$ cat config.mk
export PLATFORM = ihp-sg13g2
export DESIGN_NAME = debouncer_array
export DESIGN_NICKNAME = d
export VERILOG_FILES = /design/src/rtl/debouncer_pkg.sv /design/src/rtl/debounce_channel.sv /design/src/rtl/debouncer_array.sv
export SDC_FILE = /design/constraint.sdc
export NUM_CORES = 1
export LEC_CHECK = 0
export BUFFER_PORTS_ARGS = -buffer_cell sg13g2_buf_2
export CAP_MARGIN = 30
export CORE_MARGIN = 20
export CORE_UTILIZATION = 47
export DETAILED_ROUTE_END_ITERATION = 6
export GPL_ROUTABILITY_DRIVEN = 0
export PLACE_DENSITY_LB_ADDON = 0.25
export RECOVER_POWER = 25
export SYNTH_ARGS = -nofsm -noshare
export SYNTH_HDL_FRONTEND = slang
export SYNTH_SLANG_ARGS = --single-unit
$ cat constraint.sdc
create_clock -name clk -period 1.53 [get_ports clk]
set_clock_uncertainty 0.2 [all_clocks]
set_input_delay 0 -clock clk [delete_from_list [all_inputs] [get_ports clk]]
set_output_delay 0 -clock clk [all_outputs]
set_load 0.05 [all_outputs]
$ cat src/rtl/debouncer_pkg.sv
// Shared types and helpers for the debouncer array: per-channel FSM state
// encoding and the counter-width helper used to size the debounce counters.
package debouncer_pkg;

    typedef enum logic [1:0] {
        ZERO  = 2'b00,
        WAIT1 = 2'b01,
        ONE   = 2'b10,
        WAIT0 = 2'b11
    } db_state_e;

    // Bits needed to hold values 0..n-1; never narrower than one bit.
    function automatic int count_width(input int unsigned n);
        return (n < 2) ? 1 : $clog2(n);
    endfunction

endpackage

$ cat src/rtl/debounce_channel.sv
// One debounce channel: 2-flop synchroniser, ZERO/WAIT1/ONE/WAIT0 FSM with a
// stability counter, edge pulses and (with LONG_PRESS_EN defined) long-press detection.
module debounce_channel
    import debouncer_pkg::*;
#(
    parameter int STABLE_CYCLES = 2_000_000,
    parameter int LONG_CYCLES   = 100_000_000
) (
    input  logic clk,
    input  logic reset_n,
    input  logic noisy,
    output logic debounced,
    output logic p_edge,
    output logic n_edge,
    output logic long_press
);

    localparam int CW = count_width(STABLE_CYCLES);
    localparam logic [CW-1:0] CNT_LAST = CW'(STABLE_CYCLES - 1);

    logic            sync_meta;
    logic            sync_q;
    db_state_e       state;
    db_state_e       next_state;
    logic [CW-1:0]   cnt;
    logic [CW-1:0]   cnt_next;
    logic            debounced_q;

    always_ff @(posedge clk or negedge reset_n) begin
        if (!reset_n) begin
            sync_meta <= 1'b0;
            sync_q    <= 1'b0;
        end else begin
            sync_meta <= noisy;
            sync_q    <= sync_meta;
        end
    end

    always_ff @(posedge clk or negedge reset_n) begin
        if (!reset_n) begin
            state       <= ZERO;
            cnt         <= '0;
            debounced_q <= 1'b0;
        end else begin
            state       <= next_state;
            cnt         <= cnt_next;
            debounced_q <= debounced;
        end
    end

    // Each WAIT state leaves at the terminal count, so the counter never wraps.
    always_comb begin
        next_state = state;
        cnt_next   = cnt;
        case (state)
            ZERO: begin
                if (sync_q) begin
                    next_state = WAIT1;
                    cnt_next   = '0;
                end
            end
            WAIT1: begin
                if (!sync_q) begin
                    next_state = ZERO;
                end else if (cnt == CNT_LAST) begin
                    next_state = ONE;
                end else begin
                    cnt_next = cnt + CW'(1);
                end
            end
            ONE: begin
                if (!sync_q) begin
                    next_state = WAIT0;
                    cnt_next   = '0;
                end
            end
            WAIT0: begin
                if (sync_q) begin
                    next_state = ONE;
                end else if (cnt == CNT_LAST) begin
                    next_state = ZERO;
                end else begin
                    cnt_next = cnt + CW'(1);
                end
            end
            default: begin
                next_state = ZERO;
                cnt_next   = '0;
            end
        endcase
    end

    assign debounced = (state == ONE) || (state == WAIT0);
    assign p_edge    = debounced & ~debounced_q;
    assign n_edge    = ~debounced & debounced_q;

`ifdef LONG_PRESS_EN
    localparam int LW = count_width(LONG_CYCLES + 1);
    localparam logic [LW-1:0] LP_MAX = LW'(LONG_CYCLES);
    localparam logic [LW-1:0] LP_PRE = LW'(LONG_CYCLES - 1);

    logic [LW-1:0] lp_cnt;
    logic          lp_pulse;

    // Counts accepted-high cycles; a WAIT0 glitch keeps debounced high so it does not restart.
    always_ff @(posedge clk or negedge reset_n) begin
        if (!reset_n) begin
            lp_cnt   <= '0;
            lp_pulse <= 1'b0;
        end else if (!debounced) begin
            lp_cnt   <= '0;
            lp_pulse <= 1'b0;
        end else begin
            if (lp_cnt != LP_MAX) begin
                lp_cnt <= lp_cnt + LW'(1);
            end
            lp_pulse <= (lp_cnt == LP_PRE);
        end
    end

    assign long_press = lp_pulse;
`else
    assign long_press = 1'b0;
`endif

endmodule

$ cat src/rtl/debouncer_array.sv
// Array of CH independent debounce channels sharing one clock and reset.
// Optional long-press detection is enabled by defining LONG_PRESS_EN.
module debouncer_array
    import debouncer_pkg::*;
#(
    parameter int CH            = 4,
    parameter int STABLE_CYCLES = 2_000_000,
    parameter int LONG_CYCLES   = 100_000_000
) (
    input  logic          clk,
    input  logic          reset_n,
    input  logic [CH-1:0] noisy,
    output logic [CH-1:0] debounced,
    output logic [CH-1:0] p_edge,
    output logic [CH-1:0] n_edge,
    output logic [CH-1:0] any_edge,
    output logic [CH-1:0] long_press
);

    for (genvar i = 0; i < CH; i++) begin : g_ch
        debounce_channel #(
            .STABLE_CYCLES (STABLE_CYCLES),
            .LONG_CYCLES   (LONG_CYCLES)
        ) u_channel (
            .clk        (clk),
            .reset_n    (reset_n),
            .noisy      (noisy[i]),
            .debounced  (debounced[i]),
            .p_edge     (p_edge[i]),
            .n_edge     (n_edge[i]),
            .long_press (long_press[i])
        );
    end

    assign any_edge = p_edge | n_edge;

endmodule

==> summary.md, run 1 <==
| Metric | Value |
|---|---|
| Port Buffers | 21 |
| # rows | 39 |
| Sequential element share of the synthesized area | 47.5% |
| Outcome | finished with violations |
| FF+latch count, synth | roughly 100 |
| Synthesized area | 0.0107 mm^2 |
| Worst-Skew Late Latency | 0.30 ns |
| Filler Cells Inserted | 1238 |
| Hold Path End | g_ch[3].u_channel.sync_q |
| Largest net degree at the start of global routing | 17 |
| Min-Delay Path Class | register to register |
| Ant. Diodes | 0 |
| Max Cap Viol | 0 |
| Crit path largest cell delay | 0.24 ns |
| GR Util Metal3 | 10.3% |
| Core box area | 0.0222 mm^2 |
| Well Taps | 0 |
| Metal2 GRT Util | 17.3% |
| CP required | 1.51 ns |
| Cell count after synthesis | roughly 670 |
| Worst hold stages | 0 |
| Post-layout util | 54.8% |
| Die height | 191 um |
| Crit-path max FO | 6 |
| CP endpoint kind | register |
| Total grt overflow | 0 |
| Worst reg2reg path depth | 5 |
| Routed len/inst | 23.5 um |
| Slew Limit Fails | 0 |
| Gr busiest metal | Metal2 |
| CP max stage cell | and4_2 |
| CTS Buf Count | 17 |
| Top-Level Pins | 26 |
| Hold path start | g_ch[3].u_channel.sync_meta |
| Yosys warnings | 1 |
| Metal4 usage | 0.0865% |
| Starting DRT DRC Count | 370 |
| Leak | 688 nW |
| Most frequent cell after synthesis | dfrbpq_1 |
| R2r setup slk | approximately 0.052 ns |
| Tmin final | 1.48 ns |
| Top area cells in the synthesized netlist | dfrbpq_1 (48%), nand3_1 (5.2%), nand4_1 (4.4%), nor2_1 (3.7%), o21ai_1 (3.7%) |
| Initial antenna violation count | 0 |
| Netlist cell types | 36 |
| Routed WL | 17.9 mm |
| Mean Syn Cell Area | 16.1 um^2 |
| Chip Width | 191 um |
| Die area | roughly 0.036 mm^2 |
| Number of global-route vias before repair | 5030 |
| Clock slew at reported path FFs | about 0.030 ns |
| RR Startpoint | g_ch[1].u_channel.cnt[12] |
| Final nets | 763 |
| Share of the synthesized area in the top cell type | between 40% and 50% |
| Synth area leader | dfrbpq_1 |
| Total track usage | 6.71% |
| First-pass GRT wire length | 29.7 mm |
| Max IR drop VDD | 0.00792 V |
| Count of non-filler cells in the finished layout | 763 |
| Post-DP HPWL | roughly 13 mm |
| Relative slew slack | 85.1% |
| Cell Pwr Density | 528 mW/mm^2 |
| Worst Tran Pin Value | 0.373 ns |
| Endpoints failing setup | 0 |
| Initial Util | between 40 and 50% |
| Drt first pass iters | 4 |
| Syn-to-layout area delta | 13.5% |
| Synth cell count leaders | dfrbpq_1 (104), nand3_1 (61), nor2_1 (55) |
| Max-fanout violation count | 1 |
| Routed Antenna Nets | 0 |
| FMAX | between 600 and 700 MHz |
| Final Cycle Share | a little over nine tenths |
| Htree depth | 4 |
| Worst path bufs/invs | 1 |
| RR Endpoint | g_ch[1].u_channel.state[1] |
| Worst-path cell chain | or4_1, nor3_1, and4_2, buf_1, mux2_1 |
| Worst Setup Start Kind | register |
| Critical path type | register to register |
| Via density per instance | 6.69 |
| Layout cell share with drive strength beyond 1 | 8.52% |
| Via count | 5103 |
| Clock root buffer master | buf_8 |
| TritonCTS clock tree | done |
| Failing checks | max-fanout violations |
| Top_reg_cell synth | dfrbpq_1 |
| Final Hold Viols | 0 |
| CTS Sinks | 104 |
| WP data arrival | 1.45 ns |
| DRC | 0 |
| Placed Cells incl. Taps | 717 |
| Max clock buf depth | 2 |
| Crit-path leading delay family | simple AND/OR/NAND/NOR gates |
-- cells by family after synthesis --
| logic type | after synthesis | share of synthesized area [%] |
|---|---|---|
| buffers and inverters | 89 | 6.82 |
| muxes | 18 | 3.06 |
| AOI/OAI and AO/OA | 92 | 8.53 |
| and+or+nand+nor | 336 | 30.6 |
| other | 1 | 0.0677 |
| xor gates and xnor gates | 25 | 3.39 |
| DFF | 104 | 47.5 |
-- cells in the final DEF (no fill, tap or decap), types with 5 or more instances in the layout --
cell type      instances
buf_2                 29
or3_1                 17
buf_1                 90
o21ai_1               44
mux2_1                17
nor2_1                55
xnor2_1               16
or2_1                  5
and4_1                13
nand3_1               61
nor4_1                30
nand4_1               43
and2_1                12
nand2_1               34
buf_16                16
a21o_1                20
nand3b_1               6
nor4_2                 6
dlygate4sd3_1         12
xor2_1                 9
a21oi_1               26
nor3_1                17
and3_1                 7
inv_1                 33
dfrbpq_1             104
nand2b_1               7
nor2b_1               12
-- metal layers --
layer / vias up / routed length (um) / share of wire [%]
Metal3: 160 / 7610 / 42
Metal1: 2633 / - / -
Metal2: 2305 / 9570 / 53
Metal4: 5 / 740 / 4.1
Metal5: - / 25 / 0.14
-- layout make-up --
type	instances	area, um^2	area share [%]
Inverter	25	136	1.12
Clock inverter	8	43.5	0.358
Clock buffer	17	749	6.16
Multi-Input combinational cell	471	4950	40.7
Tie cell	4	29.0	0.239
Sequential cell	104	5090	41.9
Timing Repair Buffer	134	1160	9.57
-- repair_timing --
item,in CTS,in global routing
gates resized for setup,0,12
setup buffers,0,9
hold buffers,12,0
setup endpoints to repair,0,45
endpoints found under the hold margin,22,0
-- worst max path at each step --
stage,startpoint,to,slack (ns),cells past startpoint
floorplan,g_ch[2].u_channel.cnt[1],g_ch[2].u_channel.state[1],0.05,6
global route,g_ch[1].u_channel.cnt[12],g_ch[1].u_channel.cnt[14],-0.04,6
finish,g_ch[1].u_channel.cnt[12],g_ch[1].u_channel.state[1],0.05,5
global placement,g_ch[1].u_channel.cnt[9],g_ch[1].u_channel.cnt[20],0.11,5
CTS,g_ch[1].u_channel.cnt[0],g_ch[1].u_channel.cnt[5],0.04,6
detailed placement,g_ch[1].u_channel.cnt[0],g_ch[1].u_channel.cnt[2],0.06,6
-- through the flow --
stage | power [mW] | setup WS [ns] | hold WS (ns) | cell area (um^2) | TNS [ns]
after CTS | 6.47 | 0.0358 | 0.0306 | 12000 | 0
after detailed placement | 4.07 | 0.0614 | -0.108 | 11000 | 0
final | 6.43 | 0.0520 | 0.0211 | 12200 | 0
after floorplan | 3.98 | 0.0496 | -0.168 | 10700 | 0
after global placement | 4.06 | 0.108 | -0.108 | 11000 | 0
after global routing | 6.60 | -0.0418 | 0.0313 | 12200 | -0.278
-- registers in the layout (all words and copies together), names as in the netlist --
| name | count |
|---|---|
| g_ch.u_channel.sync_q | 4 |
| g_ch.u_channel.debounced_q | 4 |
| g_ch.u_channel.state | 8 |
| g_ch.u_channel.cnt | 84 |
| g_ch.u_channel.sync_meta | 4 |
-- where the power goes --
group          switching, mW  internal [mW]
clock                  0.784           1.58
combinational          0.156         0.0963
sequential            0.0479           3.76
total                  0.988           5.44
Power figures use the tool's default switching activity.
==> run 2, diff against run 1 <==
- RECOVER_POWER: 25 -> 50
==> run 2 against run 1 <==
Against the previous run:
- the run still ends with max-fanout violations unresolved
- maximum frequency unchanged
- die area unchanged
- global-route usage unchanged
- power about the same
- highest routed layer unchanged
- hold slack about the same
- non-clock buffer count unchanged
- register-to-register slack about the same
==> summary.md, run 2 (synthesis gave the netlist of run 1 again) <==
| Metric | Value |
|---|---|
| Clock root buffer master | buf_8 |
| Crit-path max FO | 6 (unchanged) |
| Max clock buf depth | 2 (unchanged) |
| RR Endpoint | g_ch[1].u_channel.state[1] |
| Largest net degree at the start of global routing | 17 (unchanged) |
| Worst Tran Pin Value | 0.373 ns (-0.000000477 ns) |
| DRC | 0 (unchanged) |
| WL Metal2 | 9.60 mm (+0.32%) |
| WP data arrival | 1.45 ns (about the same) |
| Leak | 688 nW (about the same) |
| Placed Cells incl. Taps | 717 (unchanged) |
| Max Cap Viol | 0 (unchanged) |
| Psw | 0.987 mW (about the same) |
| Routed Antenna Nets | 0 (unchanged) |
| Power, Total | 6.42 mW (about the same) |
| Relative slew slack | 85.1% (unchanged) |
| Min-Delay Path Class | register to register |
| Well Taps | 0 (unchanged) |
| Starting DRT DRC Count | 369 (-0.27%) |
| Cell Pwr Density | 529 mW/mm^2 (about the same) |
| Final Cycle Share | 96.6% (about the same) |
| Reg power frac | 59.3% (about the same) |
| Number of global-route vias before repair | 5030 (unchanged) |
| Outcome | finished with violations |
| Max reg flops | 84 (unchanged) |
| Worst reg2reg path depth | 5 (unchanged) |
| Htree depth | 4 (unchanged) |
| Initial antenna violation count | 0 (unchanged) |
| Initial Util | 48.2% (unchanged) |
| Critical path type | register to register |
| Gate power share | 3.9% (about the same) |
| Layout cell share with drive strength beyond 1 | 7.86% (-0.66 points) |
| Worst Setup Start Kind | register |
| CTS Sinks | 104 (unchanged) |
| Crit path largest cell delay | 0.24 ns (about the same) |
| CP endpoint kind | register |
| Worst-Skew Late Latency | 0.30 ns (about the same) |
| Endpoints failing setup | 0 (unchanged) |
| Syn-to-layout area delta | 13.4% (about the same) |
| Final worst slack | 0.0520 ns (-0.00000190 ns) |
| TritonCTS clock tree | done |
| Top Registers | g_ch.u_channel.cnt (84), g_ch.u_channel.state (8) |
| Post-Place Worst Slack | 0.0614 ns (unchanged) |
| Failing checks | max-fanout violations |
| Max-fanout violation count | 1 (unchanged) |
| Slew Limit Fails | 0 (unchanged) |
| Crit path launch | g_ch[1].u_channel.cnt[12] |
| Max IR drop VDD | 0.00792 V (about the same) |
| Clock network fraction of design power | 36.8% (about the same) |
| CP max stage cell | and4_2 |
| Total track usage | 6.71% (unchanged) |
| Most flop-heavy register | g_ch.u_channel.cnt |
| Clock slew at reported path FFs | 0.03 ns (about the same) |
| Crit path depth | 5 (unchanged) |
| Ant. Diodes | 0 (unchanged) |
| Total grt overflow | 0 (unchanged) |
| FMAX | 677 MHz (unchanged) |
| Chip Width | 191 um (unchanged) |
| First-pass GRT wire length | 29.7 mm (unchanged) |
| Post-DP HPWL | 13.2 mm (unchanged) |
| Tmin final | 1.48 ns (+0.00000190 ns) |
| Commonest non-fill, non-tap cell in the layout | dfrbpq_1 |
| Cell-internal power | 5.44 mW (unchanged) |
| Via density per instance | 6.70 (+0.16%) |
| Count of non-filler cells in the finished layout | 763 (unchanged) |
| Final Hold Viols | 0 (unchanged) |
| Worst-path cell chain | or4_1, nor3_1, and4_2, buf_1, mux2_1 |
| R2r setup slk | 0.05 ns (about the same) |
| Worst Setup EP | g_ch[1].u_channel.state[1] |
| RR Startpoint | g_ch[1].u_channel.cnt[12] |
| Via count | 5111 (+0.16%) |
| Top-Level Pins | 26 (unchanged) |
| CTS Buf Count | 17 (unchanged) |
| Die height | 191 um (unchanged) |
| Crit-path leading delay family | simple AND/OR/NAND/NOR gates |
| Core box area | 0.0222 mm^2 (unchanged) |
| Worst path bufs/invs | 1 (unchanged) |
| Routed wire length on Metal4 | 709 um (-4.2%) |
| CP required | 1.51 ns (about the same) |
| Routed len/inst | 23.5 um (about the same) |
| Port Buffers | 21 (unchanged) |
| Commonest cells after routing, fill and taps aside | dfrbpq_1 (104), buf_1 (95), nand3_1 (61) |
| Switching share of power | 15.4% (about the same) |
| Final nets | 763 (unchanged) |
| Drt first pass iters | 4 (unchanged) |
| Routed WL | 18.0 mm (about the same) |
| Metal3 Wirelength | 7.62 mm (about the same) |
| Die area | 0.0365 mm^2 (unchanged) |
| # rows | 39 (unchanged) |
## run 2: cell types whose count changed in the layout (fill, tap and decap cells not counted)
cell	previous run	this run
buf_1	90	95
buf_2	29	24
## run 2: final cells by class
type                            count  area (um^2)
Inverter                           25          136
Fill cell                        1241        10100
Clock buffer                       17          749
Sequential cell                   104         5090
Clock inverter                      8         43.5
Tie cell                            4         29.0
Multi-Input combinational cell    471         4950
Timing Repair Buffer              134         1160
## run 2: how the worst min path moves through the flow
stage,start,endpoint,slack (ns),depth (start not counted)
after floorplan,noisy[0],g_ch[0].u_channel.sync_meta,-0.17,0
after global placement,noisy[1],g_ch[1].u_channel.sync_meta,-0.11,1
after detailed placement,noisy[0],g_ch[0].u_channel.sync_meta,-0.11,1
after CTS,g_ch[3].u_channel.sync_meta,g_ch[3].u_channel.sync_q,0.03,0
after global routing,g_ch[3].u_channel.sync_meta,g_ch[3].u_channel.sync_q,0.03,0
final,g_ch[3].u_channel.sync_meta,g_ch[3].u_channel.sync_q,0.02,0
## run 2: stage by stage
stage	utilization, %	cell area, um^2	hold slack (ns)	TNS (ns)
after floorplan	-	10700	-0.168	0
after global placement	49.6	11000	-0.108	0
after detailed placement	49.6	11000	-0.108	0
after CTS	54.0	12000	0.0306	0
after global routing	54.7	12200	0.0313	-0.278
final	54.7	12200	0.0211	0
## run 2: routing by layer
layer,GRT usage (%),vias up,part of all wire [%]
Metal3,10.3,158,42
Metal5,0,-,0.14
Metal4,0.0865,5,3.9
Metal2,17.3,2314,53
Metal1,-,2634,-
## run 2: what timing repair did
| action | in CTS | in global routing |
|---|---|---|
| setup endpoints to repair | 0 | 45 |
| setup buffers | 0 | 9 |
| hold buffers | 12 | 0 |
| hold endpoints to repair | 22 | 0 |
| resized for setup | 0 | 12 |
## run 2: power groups by stage
stage | combinational [mW] | sequential [mW] | clock, mW
2_1_floorplan | 0.155 | 3.83 | 0
3_3_place_gp | 0.226 | 3.84 | 0
3_5_place_dp | 0.234 | 3.84 | 0
4_1_cts | 0.251 | 3.81 | 2.41
5_1_grt | 0.283 | 3.81 | 2.50
6_report | 0.252 | 3.81 | 2.36
==> run 3, diff against run 2 <==
- CTS_BUF_LIST: unset -> sg13g2_buf_16
==> run 3 against run 2 <==
Against the previous run:
- the flow still finishes with violations (max-fanout violations)
- setup slack gained 0.0041 ns
- sequential share of layout area rose by 0.16 points
- non-clock buffer count decreased by 3
- clock power is 2% higher
- largest cell class unchanged
- critical endpoint unchanged
- cell count decreased by 0.39%
- maximum frequency grew 0.28%
- sequential power barely moved
- combinational power shrank 2%
- register-to-register slack is essentially flat
==> summary.md, run 3 (synthesis gave the netlist of run 1 again) <==
| Metric | Value |
|---|---|
| CP required | 1.42 ns (-0.09 ns) |
| Post-Place Worst Slack | 0.0614 ns (unchanged) |
| Failing checks | max-fanout violations |
| Relative slew slack | 85.2% (about the same) |
| CTS Sinks | 104 (unchanged) |
| DRC | 0 (unchanged) |
| Outcome | finished with violations |
| Worst Tran Pin Value | 0.371 ns (-0.00191 ns) |
| Top-Level Pins | 26 (unchanged) |
| Well Taps | 0 (unchanged) |
| Max-fanout violation count | 1 (unchanged) |
| Drt first pass iters | 4 (unchanged) |
| Cell-internal power | 5.47 mW (+0.69%) |
| WL Metal2 | 9.70 mm (+1.1%) |
| First-pass GRT wire length | 29.7 mm (-0.20%) |
| Power, Total | 6.46 mW (+0.58%) |
| RR Startpoint | g_ch[1].u_channel.cnt[18] |
| Htree depth | 4 (unchanged) |
| CP endpoint kind | register |
| # rows | 39 (unchanged) |
| Layout cell share with drive strength beyond 1 | 7.24% (-0.63 points) |
| Total grt overflow | 0 (unchanged) |
| Post-DP HPWL | 13.2 mm (unchanged) |
| Clock network fraction of design power | 37.2% (+0.4 points) |
| Crit-path max FO | 5 (-1) |
| Max Cap Viol | 0 (unchanged) |
| Critical path type | register to register |
| Commonest cells after routing, fill and taps aside | dfrbpq_1 (104), buf_1 (101), nand3_1 (61) |
| Max reg flops | 84 (unchanged) |
| Tmin final | 1.47 ns (-0.00414 ns) |
| FMAX | 679 MHz (+0.28%) |
| Via count | 5105 (-0.12%) |
| Placed Cells incl. Taps | 717 (unchanged) |
| Initial Util | 48.2% (unchanged) |
| Die height | 191 um (unchanged) |
| Final nets | 760 (-0.39%) |
| Most flop-heavy register | g_ch.u_channel.cnt |
| Starting DRT DRC Count | 335 (-9.2%) |
| Die area | 0.0365 mm^2 (unchanged) |
| TritonCTS clock tree | done |
| Syn-to-layout area delta | 13.0% |
| Routed WL | 17.9 mm (-0.37%) |
| Worst-Skew Late Latency | 0.21 ns (-0.09 ns) |
| Chip Width | 191 um (unchanged) |
| Largest net degree at the start of global routing | 17 (unchanged) |
| CTS Buf Count | 17 (unchanged) |
| Switching share of power | 15.3% (-0.093 points) |
| Worst Setup Start Kind | register |
| Final Cycle Share | 96.3% (-0.27 points) |
| Total track usage | 6.71% (unchanged) |
| WP data arrival | 1.37 ns (-0.08 ns) |
| Max IR drop VDD | 0.00950 V (+20%) |
| Ant. Diodes | 0 (unchanged) |
| Final Hold Viols | 0 (unchanged) |
| Core box area | 0.0222 mm^2 (unchanged) |
| Via density per instance | 6.72 (+0.28%) |
| Leak | 690 nW (+0.34%) |
| Min-Delay Path Class | register to register |
| Count of non-filler cells in the finished layout | 760 (-0.39%) |
| Clock root buffer master | buf_16 |
| Max clock buf depth | 2 (unchanged) |
| Endpoints failing setup | 0 (unchanged) |
| Crit path launch | g_ch[1].u_channel.cnt[18] |
| Initial antenna violation count | 0 (unchanged) |
| Design area | 0.0121 mm^2 (-0.37%) |
| Post-layout util | 54.5% (-0.20 points) |
| Reg power frac | 59.0% (-0.3 points) |
| Placed Area | 0.0110 mm^2 (unchanged) |
| Routed len/inst | 23.5 um (about the same) |
| Slew Limit Fails | 0 (unchanged) |
| Clock slew at reported path FFs | 0.03 ns (about the same) |
| Gate power share | 3.8% (about the same) |
| Routed Antenna Nets | 0 (unchanged) |
| Commonest non-fill, non-tap cell in the layout | dfrbpq_1 |
| Routed wire length on Metal4 | 573 um (-19%) |
| Hold path start | g_ch[3].u_channel.sync_meta |
| Cell Pwr Density | 534 mW/mm^2 (+0.95%) |
| Metal3 Wirelength | 7.61 mm (-0.14%) |
| Psw | 0.987 mW (about the same) |
| Port Buffers | 21 (unchanged) |
| Final worst slack | 0.0562 ns (+0.00414 ns) |
| Top Registers | g_ch.u_channel.cnt (84), g_ch.u_channel.state (8) |
| Number of global-route vias before repair | 5016 (-0.28%) |
## run 3: cell type report
type / count / area, um^2
Timing Repair Buffer: 131 / 1090
Sequential cell: 104 / 5090
Multi-Input combinational cell: 471 / 4950
Clock inverter: 8 / 43.5
Tie cell: 4 / 29.0
Clock buffer: 17 / 771
Inverter: 25 / 136
Fill cell: 1241 / 10100
## run 3: routing by layer
| metal | global-route usage, % | part of all wire, % | vias to the layer above |
|---|---|---|---|
| Metal1 | - | - | 2630 |
| Metal2 | 17.4 | 54 | 2335 |
| Metal3 | 10.2 | 43 | 138 |
| Metal4 | 0.0865 | 3.2 | 2 |
| Metal5 | 0 | 0.034 | - |
## run 3: worst paths after layout
path,to,slack (ns),cells after the start
min,g_ch[3].u_channel.sync_q,0.02,0
max,g_ch[1].u_channel.state[1],0.06,5
max reg2reg,g_ch[1].u_channel.state[1],0.06,5
min reg2reg,g_ch[3].u_channel.sync_q,0.02,0
max in group asynchronous,g_ch[2].u_channel.cnt[15],0.39,4
min in group asynchronous,g_ch[2].u_channel.sync_meta,0.41,3
## run 3: per-stage QoR
stage	setup TNS [ns]	hold slack [ns]
detailed placement	0	-0.108
global route	-0.241	0.0252
global placement	0	-0.108
floorplan	0	-0.168
CTS	0	0.0231
finish	0	0.0221
## run 3: worst max-delay path, stage by stage (launching register included)
cell and delay [ns]:
dfrbpq_1 0.18, nand2_1 0.11, nor4_1 0.25, and4_2 0.28
buf_1 0.15, mux2_1 0.19
## run 3: timing repair
action                                 4_1_cts  5_1_grt
endpoints found under the hold margin        9        0
setup buffers                                0       10
hold buffers                                 8        0
resized for setup                            0       12
setup endpoints to repair                    0       44
## run 3: power groups by stage
stage | sequential [mW] | combinational [mW] | clock (mW)
after floorplan | 3.83 | 0.155 | 0
after global placement | 3.84 | 0.226 | 0
final | 3.81 | 0.246 | 2.40
after detailed placement | 3.84 | 0.234 | 0
after CTS | 3.81 | 0.245 | 2.45
after global routing | 3.82 | 0.276 | 2.54
